File: src/rtl/demux_rr_1ton_if.sv
// Sample bus between a producer and the round-robin demux: one sample in, N channel fields out.
interface demux_rr_1ton_if #(
  parameter int BW = 6,
  parameter int N  = 4
);
  localparam int W  = BW + 4;
  localparam int CW = (N > 1) ? $clog2(N) : 1;

  logic signed [W-1:0]   IN;
  logic                  IN_VLD;
  logic                  SYNC;
  logic [N*W-1:0]        OUT;
  logic                  OUT_VLD;
  logic [CW-1:0]         CH;

  modport master (output IN, IN_VLD, SYNC, input OUT, OUT_VLD, CH);
  modport slave  (input IN, IN_VLD, SYNC, output OUT, OUT_VLD, CH);
endinterface

File: src/rtl/demux_rr_1ton.sv
// Round-robin 1:N sample demux with optional frame-aligned output update; 1-cycle latency.
// No backpressure: every IN_VLD cycle is a sample taken, SYNC restarts the frame at slot 0.
module demux_rr_1ton #(
  parameter int BW    = 6,
  parameter int N     = 4,
  parameter int ALIGN = 1
) (
  input  logic             CLK,
  input  logic             RES_B,
  demux_rr_1ton_if.slave   bus
);
  localparam int W  = BW + 4;
  localparam int CW = (N > 1) ? $clog2(N) : 1;

  logic [CW-1:0]         ptr_q, ptr_d;
  logic [CW-1:0]         slot;
  logic [N-1:0][W-1:0]   out_q, out_d;
  logic [N-2:0][W-1:0]   shadow_q, shadow_d;
  logic                  vld_q, vld_d;

  always_comb begin
    ptr_d    = ptr_q;
    out_d    = out_q;
    shadow_d = shadow_q;
    vld_d    = 1'b0;
    // SYNC with a sample forces that sample into slot 0 whatever the pointer held.
    slot     = bus.SYNC ? '0 : ptr_q;

    if (bus.IN_VLD) begin
      ptr_d = (slot == CW'(N-1)) ? '0 : slot + CW'(1);
      vld_d = (slot == CW'(N-1));
      if (ALIGN == 0) begin
        for (int k = 0; k < N; k++) begin
          if (slot == CW'(k)) out_d[k] = bus.IN;
        end
      end else begin
        for (int k = 0; k < N-1; k++) begin
          if (slot == CW'(k)) shadow_d[k] = bus.IN;
        end
        if (slot == CW'(N-1)) begin
          for (int j = 0; j < N-1; j++) out_d[j] = shadow_q[j];
          out_d[N-1] = bus.IN;
        end
      end
    end else if (bus.SYNC) begin
      ptr_d = '0;
    end
  end

  always_ff @(posedge CLK or negedge RES_B) begin
    if (!RES_B) begin
      ptr_q    <= '0;
      out_q    <= '0;
      shadow_q <= '0;
      vld_q    <= 1'b0;
    end else begin
      ptr_q    <= ptr_d;
      out_q    <= out_d;
      shadow_q <= shadow_d;
      vld_q    <= vld_d;
    end
  end

  assign bus.OUT     = out_q;
  assign bus.OUT_VLD = vld_q;
  assign bus.CH      = ptr_q;
endmodule
File: src/flat_wrapper.sv
// flat-port wrapper written by rule: the top's interface ports become plain ports
module demux_rr_1ton_flat 
#(
  parameter int BW    = 6,
  parameter int N     = 4,
  parameter int ALIGN = 1
)
  (CLK, RES_B, bus_IN, bus_IN_VLD, bus_SYNC, bus_OUT, bus_OUT_VLD, bus_CH);
  demux_rr_1ton_if #(.BW(BW), .N(N)) bus_i ();
  input  logic CLK;
  input  logic RES_B;
  input wire logic [$bits(bus_i.IN)-1:0] bus_IN;
  input wire logic [$bits(bus_i.IN_VLD)-1:0] bus_IN_VLD;
  input wire logic [$bits(bus_i.SYNC)-1:0] bus_SYNC;
  output wire logic [$bits(bus_i.OUT)-1:0] bus_OUT;
  output wire logic [$bits(bus_i.OUT_VLD)-1:0] bus_OUT_VLD;
  output wire logic [$bits(bus_i.CH)-1:0] bus_CH;
  assign bus_i.IN = bus_IN;
  assign bus_i.IN_VLD = bus_IN_VLD;
  assign bus_i.SYNC = bus_SYNC;
  assign bus_OUT = bus_i.OUT;
  assign bus_OUT_VLD = bus_i.OUT_VLD;
  assign bus_CH = bus_i.CH;
  demux_rr_1ton #(.BW(BW), .N(N), .ALIGN(ALIGN)) u_core (.CLK(CLK), .RES_B(RES_B), .bus(bus_i));
endmodule
File: config.mk
export PLATFORM = asap7
export DESIGN_NAME = demux_rr_1ton_flat
export DESIGN_NICKNAME = d
export VERILOG_FILES = /design/src/rtl/demux_rr_1ton_if.sv /design/src/rtl/demux_rr_1ton.sv /design/src/flat_wrapper.sv
export SDC_FILE = /design/constraint.sdc
export NUM_CORES = 1
export LEC_CHECK = 0
export BUFFER_PORTS_ARGS = -buffer_cell BUFx2_ASAP7_75t_R
export CORE_UTILIZATION = 45
export CORNER = TC
export CTS_CLUSTER_DIAMETER = 30
export DETAILED_ROUTE_END_ITERATION = 8
export HOLD_SLACK_MARGIN = 5.0
export PLACE_DENSITY = 0.66
export SLEW_MARGIN = 10
export SYNTH_ARGS = -nofsm -noshare
export SYNTH_HDL_FRONTEND = slang
export SYNTH_SLANG_ARGS = --single-unit
File: constraint.sdc
# times in ps, capacitances in fF
create_clock -name CLK -period 640 [get_ports CLK]
set_clock_uncertainty 5 [all_clocks]
set_input_delay 64 -clock CLK [delete_from_list [all_inputs] [get_ports CLK]]
set_output_delay 64 -clock CLK [all_outputs]
set_load 3 [all_outputs]
==> results by group, run 1 <==
Final layout
  • Nets: 448
  • N_diodes: 0
  • Fraction of layout cells with a size suffix above 1: 21.0%
  • Area Overhead vs Synth: 18.4%
  • Utilization after layout: 54.2%
  • Most frequent cells in the layout: DFFASRHQNx1, TIEHIx1, BUFx2

CTS
  • Root buffer cell: BUFx2
  • Clock transition at path regs: 36 ps
  • Post-CTS sizing: 0
  • CTS tree: built
  • Post-CTS Setup Repair Bufs: 0
  • Later-pin clock latency in the skew report: 65 ps
  • H-Tree Depth: 3
  • Longest Clk Path Bufs: 2
  • Hold_buf cts: 0
  • Cts bufs inserted: 9
  • Clk sink count: 73

Routing
  • Pre-antenna DRT Iters: 4
  • DRC: 0
  • WL/cell: 1.71 µm
  • Vias per inst: 6.25
  • Final wirelength: 883 µm
  • Drt initial violations: 117
  • Remaining antenna violation count after routing: 0
  • DR vias: 3,218

STA
  • Worst setup margin: 254 ps
  • Fmax: 2590 MHz
  • Rel. slew slack: 9.52%
  • Worst slew pin tran: 290 ps
  • Tmin final: 386 ps
  • Crit share post-route: 60.2%
  • Fin Hold WS: 15.7 ps
  • Slew Limit Fails: 0
  • Final Hold Viols: 0
  • Final setup fails: 0
  • Unrepaired setup endpoints after global routing: false
  • Final setup TNS: 0 ps

Setup path
  • CP Launch Point: u_core.bus.CH[0]
  • Crit path capture: bus_CH[0]
  • Critical path type: reg -> out
  • Flop2flop setup slack: 288 ps
  • Req. time, crit path: 571 ps
  • Worst Reg-to-Reg Cells: 3
  • Reg2Reg Launch Point: u_core.bus.CH[1]
  • Worst setup EP type: output pin
  • CP startpoint kind: flip-flop
  • Worst flop-to-flop path endpoint: u_core.shadow_q[25]
  • CP Data Arrival Time: 317 ps
  • Crit-path max FO: 52

Worst hold path
  • Hold Crit Class: in -> reg
  • Hold Crit Start: bus_IN[0]

Synthesis
  • Ys flop type: DFFASRHQNx1
  • Synth Instances: 319
  • Warnings, synthesis: 1
  • Post-synthesis register bit count: 73
  • Register area share after synthesis: 56.8%
  • Distinct cells, synth: 23
  • Syn avg cell area: 0.153 µm²
  • Mapped cell area: 48.7 µm²
  • FFs w/ async S/R, synth: 100%

Floorplan
  • Die Area: 154 µm²
  • Initial Util: 45.8%
  • Die Wd: 12.4 µm
  • Site Rows: 38
  • IO Pins: 57
  • Die height: 12.4 µm
  • Core Footprint: 106 µm²

Place
  • Post-DP HPWL: 584 µm
  • PortBufs: 56
  • DP Worst Slack: 293 ps
  • GPL Wtd Cong: 0.543

Pwr
  • Max VDD drop: 0.00266 V
  • Cell area power density: 8080 nW/µm²
  • Leak: 34.5 nW
  • Pwr Total: 0.466 mW

Status
  • Outcome: complete, no violations

Global route
  • GRT Overall Usage: 7.46%
  • Largest net degree at the start of global routing: 74
  • Gr ovfl total: 0
  • Wire length of the first global-routing pass: 1470 µm
  • Vias in the first global route: 3,107

Run
  • Max_cap viols: 0
==> how the worst min path moves through the flow <==
stage | to | slack (ps) | cells after the start
after floorplan | u_core.bus.CH[0] | 38 | 0
after global placement | u_core.shadow_q[13] | 53 | 1
after detailed placement | u_core.bus.OUT[25] | 53 | 1
after CTS | u_core.shadow_q[0] | 13 | 2
after global routing | u_core.shadow_q[6] | 8 | 2
final | u_core.shadow_q[0] | 16 | 2
==> synth_stat cells, drive strengths merged (2+ instances only) <==
cell type	instances	area (µm²)
AOI21	41	4.78
DFFASRHQN	73	27.7
AND4	40	4.08
BUF	26	2.25
INV	66	2.95
OR4	2	0.219
AO21	39	3.54
AND3	12	1.05
AND2	2	0.175
AND5	10	1.17
NAND2	2	0.175
NOR2	2	0.233
==> worst max-delay path, cell delays in order, from the launching register on <==
cell and delay, ps:
DFFASRHQNx1 90, INVx2 88, BUFx2 52
==> kinds of logic (layout without fill, tap and decap cells) <==
family | after synthesis | after routing | synth area share, %
AO/OA/AOI/OAI | 81 | 81 | 17.3
XOR/XNOR | 1 | 1 | 0.329
buffers and inverters | 92 | 140 | 10.7
flip-flops | 73 | 73 | 56.8
other | 1 | 73 | 0.0898
AND/OR/NAND/NOR | 71 | 71 | 14.8
==> stage by stage <==
step	cell area (µm²)	instances
3_5_place_dp	56.1	499
4_1_cts	57.6	515
3_3_place_gp	56.1	499
6_report	57.6	515
2_1_floorplan	51.8	391
5_1_grt	57.6	515
==> area by class of cell <==
| type | instances | area [µm²] |
|---|---|---|
| Multi-Input combinational cell | 153 | 15.8 |
| Tie cell | 73 | 3.19 |
| Fill cell | 605 | 48.7 |
| Inverter | 66 | 2.95 |
| Timing Repair Buffer | 58 | 4.26 |
| Clock inverter | 3 | 0.233 |
| Clock buffer | 13 | 1.34 |
| Sequential cell | 73 | 27.7 |
| Tap cell | 76 | 2.22 |
==> flip-flops by register name (all words and copies together) (netlist names) <==
name / cells
u_core.bus.OUT_VLD: 1
u_core.shadow_q: 30
u_core.bus.CH: 2
u_core.bus.OUT: 40
==> report_power, final <==
group          total, mW  internal, mW  switching [mW]
Combinational      0.154        0.0658          0.0881
Sequential         0.227         0.194          0.0331
Clock             0.0843        0.0371          0.0472
Total              0.466         0.297           0.168
==> routing by layer <==
layer  GRT usage, %  up-vias  routed length (µm)
M4             2.45       45                  88
M6                0        0                   0
M1                -     1232                   -
M2             16.6     1744                 322
M3             14.4      197                 427
M5             3.62        0                  45
M7                0        -                   0
Note: power is estimated with default switching activity, not from simulation.
==> run 2: changes to the inputs <==
clock period = 382 ps   (was 640 ps; I/O delays follow)
==> results by group, run 2 (synthesized netlist as in run 1, its figures left out) <==
Routing
  • Pre-antenna DRT Iters: 3 (-1)
  • DRC: 0 (unchanged)
  • Final wirelength: 925 µm (+4.8%)
  • DR vias: 3,444 (+7.0%)
  • Drt initial violations: 114 (-2.6%)
  • WL/cell: 1.72 µm (about the same)
  • Remaining antenna violation count after routing: 0 (unchanged)
  • Vias per inst: 6.39 (+2.3%)

Place
  • Post-DP HPWL: 631 µm (+8.0%)
  • Area after DPL: 56.6 µm² (+0.99%)
  • GPL Wtd Cong: 0.534 (-1.6%)
  • PortBufs: 56 (unchanged)

Floorplan
  • Die Wd: 12.4 µm (unchanged)
  • IO Pins: 57 (unchanged)
  • Core Footprint: 106 µm² (unchanged)
  • Die height: 12.4 µm (unchanged)
  • Site Rows: 38 (unchanged)
  • Initial Util: 45.8% (unchanged)
  • Die Area: 154 µm² (unchanged)

Setup path
  • Critical path type: reg -> out
  • Flop2flop setup slack: 88 ps (-199 ps)
  • Reg2Reg Launch Point: u_core.bus.CH[1]
  • CP startpoint kind: flip-flop
  • Req. time, crit path: 339 ps (-232 ps)
  • Worst setup EP type: output pin
  • Worst Reg-to-Reg Cells: 4 (+1)
  • Crit-path max FO: 33 (-37%)
  • CP Data Arrival Time: 300 ps (-16 ps)
  • Worst flop-to-flop path endpoint: u_core.shadow_q[22]

CTS
  • Cts bufs inserted: 9 (unchanged)
  • Post-CTS sizing: 0 (unchanged)
  • Clock transition at path regs: 35 ps (about the same)
  • Later-pin clock latency in the skew report: 66 ps (about the same)
  • CTS tree: built
  • Longest Clk Path Bufs: 2 (unchanged)
  • Clk sink count: 73 (unchanged)
  • Root buffer cell: BUFx2
  • H-Tree Depth: 3 (unchanged)

Global route
  • Largest net degree at the start of global routing: 74 (unchanged)
  • Wire length of the first global-routing pass: 1530 µm (+3.9%)
  • Vias in the first global route: 3,237 (+4.2%)
  • Gr ovfl total: 0 (unchanged)
  • GRT Overall Usage: 7.82% (+0.36 points)

Run
  • Max_cap viols: 0 (unchanged)

Pwr
  • Combinational fraction of design power: 33.3% (+0.2 points)
  • Flop pwr share: 48.1% (-0.7 points)
  • Leak: 37.0 nW (+7.2%)
  • Switching Fraction: 35.9% (-0.24 points)
  • Sw power: 0.285 mW (+69%)
  • Max VDD drop: 0.00454 V (+71%)
  • Clock group share of total power: 18.6% (+0.5 points)
  • Cell area power density: 13,300 nW/µm² (+64%)
  • Internal power consumption: 0.508 mW (+71%)

STA
  • Final setup fails: 0 (unchanged)
  • Slew Limit Fails: 0 (unchanged)
  • Final setup TNS: 0 ps (unchanged)
  • Rel. slew slack: 28.5% (+19 points)
  • Unrepaired setup endpoints after global routing: false
  • Final Hold Viols: 0 (unchanged)
  • Worst slew pin tran: 229 ps (-60.7 ps)
  • Crit share post-route: 89.9%
  • Tmin final: 344 ps
  • Fmax: 2910 MHz

Worst hold path
  • Hold Crit Class: in -> reg
  • Hold Crit Start: bus_IN[8]
  • Hold Crit Endpoint: u_core.shadow_q[8]
  • WHS Path Cells: 3 (+1)

Final layout
  • Commonest non-fill, non-tap cell in the layout: BUFx2
  • Filler instances: 623 (+3.0%)
  • Sequential cell area: 27.7 µm² (unchanged)
  • Multi-input logic area: 15.8 µm² (unchanged)
  • Fraction of layout cells with a size suffix above 1: 25.1% (+4.1 points)
  • Max FFs per register: 40 (unchanged)
  • Most frequent cells in the layout: BUFx2, DFFASRHQNx1, TIEHIx1
  • Area Overhead vs Synth: 22.6%
  • Design area: 59.7 µm² (+3.5%)
  • N_diodes: 0 (unchanged)
  • Nets: 472 (+5.4%)

Status
  • Outcome: complete, no violations
## run 2: changes by cell type in the layout (fill, tap and decap cells not counted), sizes merged
cell and change:
BUF +24
## run 2: metrics by stage
step	cells	setup slack (ps)	power [mW]	utilization, %	hold slack [ps]
detailed placement	504	98.8	0.654	53.2	53.5
floorplan	391	166	0.567	-	12.0
CTS	531	38.1	0.798	55.5	5.41
global route	539	21.5	0.824	56.1	5.84
global placement	504	107	0.650	53.2	52.6
finish	539	38.5	0.793	56.1	11.9
## run 2: routing by layer
metal / vias up / wire length [µm] / GRT usage [%]
M1: 1280 / - / -
M2: 1884 / 327 / 17.5
M3: 239 / 448 / 15.2
M4: 41 / 105 / 2.58
M5: 0 / 44 / 3.54
M6: 0 / 0 / 0
M7: - / 0 / 0
## run 2: cell type report
cell class                 instances  share of cell area, %
sequential                        73                   46.4
multi-input combinational        153                   26.4
clock buffer                      13                   2.42
tap                               76                   3.71
timing repair buffer              82                   10.4
tie                               73                   5.35
inverter                          66                   4.94
clock inverter                     3                  0.367
## run 2: repair_timing
item,in CTS,in global routing
setup buffers,0,0
hold endpoints to repair,22,8
hold buffers,11,8
## run 2: worst max-delay path, cell delays in order, from the launching register on
cell,delay (ps)
DFFASRHQNx1,90
INVx2,67
BUFx6f,44
BUFx2,29
## run 2: power groups by stage
stage                     Combinational, mW  Clock, mW  Sequential (mW)
after CTS                             0.266      0.149            0.383
final                                 0.264      0.147            0.382
after floorplan                       0.185          0            0.382
after detailed placement              0.263          0            0.391
after global placement                0.261          0            0.389
after global routing                  0.280      0.157            0.387
## run 2: how the worst max path moves through the flow
| stage | start | end | slack (ps) | depth (start not counted) |
|---|---|---|---|---|
| 2_1_floorplan | u_core.bus.CH[1] | u_core.bus.OUT[0] | 166 | 3 |
| 3_3_place_gp | u_core.bus.CH[1] | u_core.shadow_q[25] | 107 | 4 |
| 3_5_place_dp | u_core.bus.CH[1] | u_core.shadow_q[24] | 99 | 4 |
| 4_1_cts | u_core.bus.CH[0] | bus_CH[0] | 38 | 3 |
| 5_1_grt | u_core.bus.CH[0] | bus_CH[0] | 21 | 3 |
| 6_report | u_core.bus.CH[0] | bus_CH[0] | 38 | 3 |
==> run 3: changes to the inputs <==
HOLD_SLACK_MARGIN = 12.0   (was 5.0)
==> results by group, run 3 (synthesized netlist as in run 1, its figures left out) <==
CTS
  • H-Tree Depth: 3 (unchanged)
  • Cts bufs inserted: 9 (unchanged)
  • Root buffer cell: BUFx2
  • Clock transition at path regs: 37 ps (+2 ps)
  • Hold_buf cts: 20 (+9)
  • Clk sink count: 73 (unchanged)
  • Later-pin clock latency in the skew report: 65 ps (about the same)
  • Longest Clk Path Bufs: 2 (unchanged)
  • Post-CTS sizing: 0 (unchanged)
  • CTS tree: built
  • Post-CTS Setup Repair Bufs: 0 (unchanged)

Final layout
  • Area Overhead vs Synth: 22.7%
  • Commonest non-fill, non-tap cell in the layout: BUFx2
  • Fraction of layout cells with a size suffix above 1: 25.2% (+0.16 points)
  • Sequential cell area: 27.7 µm² (unchanged)
  • Most frequent cells in the layout: BUFx2, DFFASRHQNx1, TIEHIx1
  • N_diodes: 0 (unchanged)
  • Design area: 59.7 µm² (+0.12%)
  • Utilization after layout: 56.2% (+0.069 points)
  • Nets: 473 (+0.21%)
  • Non-filler cells, final: 540 (+0.19%)
  • Multi-input logic area: 15.8 µm² (unchanged)
  • Filler instances: 623 (unchanged)
  • Max FFs per register: 40 (unchanged)

STA
  • Final setup fails: 0 (unchanged)
  • Fin Hold WS: 15.9 ps (+4.01 ps)
  • Unrepaired setup endpoints after global routing: false
  • Final Hold Viols: 0 (unchanged)
  • Crit share post-route: 90.9% (+0.99 points)
  • Slew Limit Fails: 0 (unchanged)
  • Fmax: 2880 MHz (-1.1%)
  • Final setup TNS: 0 ps (unchanged)
  • Worst slew pin tran: 232 ps (+2.72 ps)
  • Rel. slew slack: 27.6% (-0.85 points)
  • Tmin final: 347 ps (+3.76 ps)
  • Worst setup margin: 34.7 ps (-3.76 ps)

Routing
  • Final wirelength: 928 µm (+0.32%)
  • Pre-antenna DRT Iters: 3 (unchanged)
  • Vias per inst: 6.32 (-1.1%)
  • WL/cell: 1.72 µm (+0.14%)
  • DR vias: 3,412 (-0.93%)
  • DRC: 0 (unchanged)
  • Remaining antenna violation count after routing: 0 (unchanged)
  • Drt initial violations: 117 (+2.6%)

Status
  • Outcome: complete, no violations

Worst hold path
  • Hold Crit Class: in -> async

Setup path
  • CP Data Arrival Time: 304 ps (+4 ps)
  • CP startpoint kind: flip-flop
  • Critical path type: reg -> out
  • Req. time, crit path: 339 ps (about the same)
  • Crit-path max FO: 33 (unchanged)
  • Worst setup EP type: output pin

Global route
  • Wire length of the first global-routing pass: 1550 µm (+1.2%)
  • GRT Overall Usage: 7.89% (+0.065 points)
  • Vias in the first global route: 3,251 (+0.43%)
  • Largest net degree at the start of global routing: 74 (unchanged)
  • Gr ovfl total: 0 (unchanged)

Place
  • Post-DP HPWL: 631 µm (unchanged)
  • Area after DPL: 56.6 µm² (unchanged)
  • GPL Wtd Cong: 0.534 (unchanged)
  • PortBufs: 56 (unchanged)
  • DP Worst Slack: 98.8 ps (unchanged)
  • Cells after DPL: 504 (unchanged)

Pwr
  • Internal power consumption: 0.508 mW (about the same)
  • Pwr Total: 0.794 mW (about the same)
  • Cell area power density: 13,300 nW/µm² (about the same)
  • Switching Fraction: 36.0% (+0.039 points)
  • Sw power: 0.286 mW (+0.19%)
  • Max VDD drop: 0.00455 V (+0.10%)
  • Clock group share of total power: 18.6% (about the same)
  • Flop pwr share: 48.1% (about the same)
  • Combinational fraction of design power: 33.3% (about the same)
  • Leak: 37.1 nW (+0.18%)

Floorplan
  • Die Wd: 12.4 µm (unchanged)
  • Core Footprint: 106 µm² (unchanged)
  • Site Rows: 38 (unchanged)
  • Initial Util: 45.8% (unchanged)
  • IO Pins: 57 (unchanged)
  • Die height: 12.4 µm (unchanged)
  • Die Area: 154 µm² (unchanged)

Run
  • Max_cap viols: 0 (unchanged)
run 3: changes by cell type in the layout (fill, tap and decap cells not counted), sizes merged:
| cell | before | now |
|---|---|---|
| BUF | 95 | 96 |
run 3: final timing paths:
| path | depth (start not counted) | slack (ps) | to | from |
|---|---|---|---|---|
| worst min-delay path | 2 | 16 | u_core.bus.OUT[1] | RES_B |
| worst min register to register | 1 | 50 | u_core.bus.OUT[28] | u_core.bus.OUT[28] |
| worst max register to register | 4 | 89 | u_core.shadow_q[22] | u_core.bus.CH[1] |
| worst max-delay path | 3 | 35 | bus_CH[0] | u_core.bus.CH[0] |
| max in group asynchronous | 2 | 301 | u_core.bus.OUT[36] | RES_B |
| min in group CLK | 4 | 16 | u_core.bus.OUT[33] | bus_IN[3] |
run 3: critical path: stages, from the launching register on:
cell and delay [ps]:
DFFASRHQNx1 90, INVx2 68, BUFx6f 43, BUFx2 29
run 3: layout make-up:
cell class                 count  area share, %
tie                           73           5.35
clock inverter                 3          0.366
timing repair buffer          83           10.5
clock buffer                  13           2.42
sequential                    73           46.3
inverter                      66           4.93
multi-input combinational    153           26.4
tap                           76           3.71
run 3: power by group through the flow:
stage / combinational [mW] / sequential (mW) / clock [mW]
finish: 0.264 / 0.382 / 0.148
global placement: 0.261 / 0.389 / 0
detailed placement: 0.263 / 0.391 / 0
CTS: 0.268 / 0.383 / 0.149
floorplan: 0.185 / 0.382 / 0
global route: 0.280 / 0.387 / 0.157
run 3: layer usage:
| metal | vias to the layer above | global-route usage, % | part of all wire (%) | wire length [µm] |
|---|---|---|---|---|
| M4 | 42 | 2.50 | 10 | 96 |
| M2 | 1855 | 17.9 | 36 | 338 |
| M7 | - | 0 | 0 | 0 |
| M5 | 0 | 3.54 | 5.0 | 46 |
| M6 | 0 | 0 | 0 | 0 |
| M3 | 233 | 15.2 | 48 | 447 |
| M1 | 1282 | - | - | - |
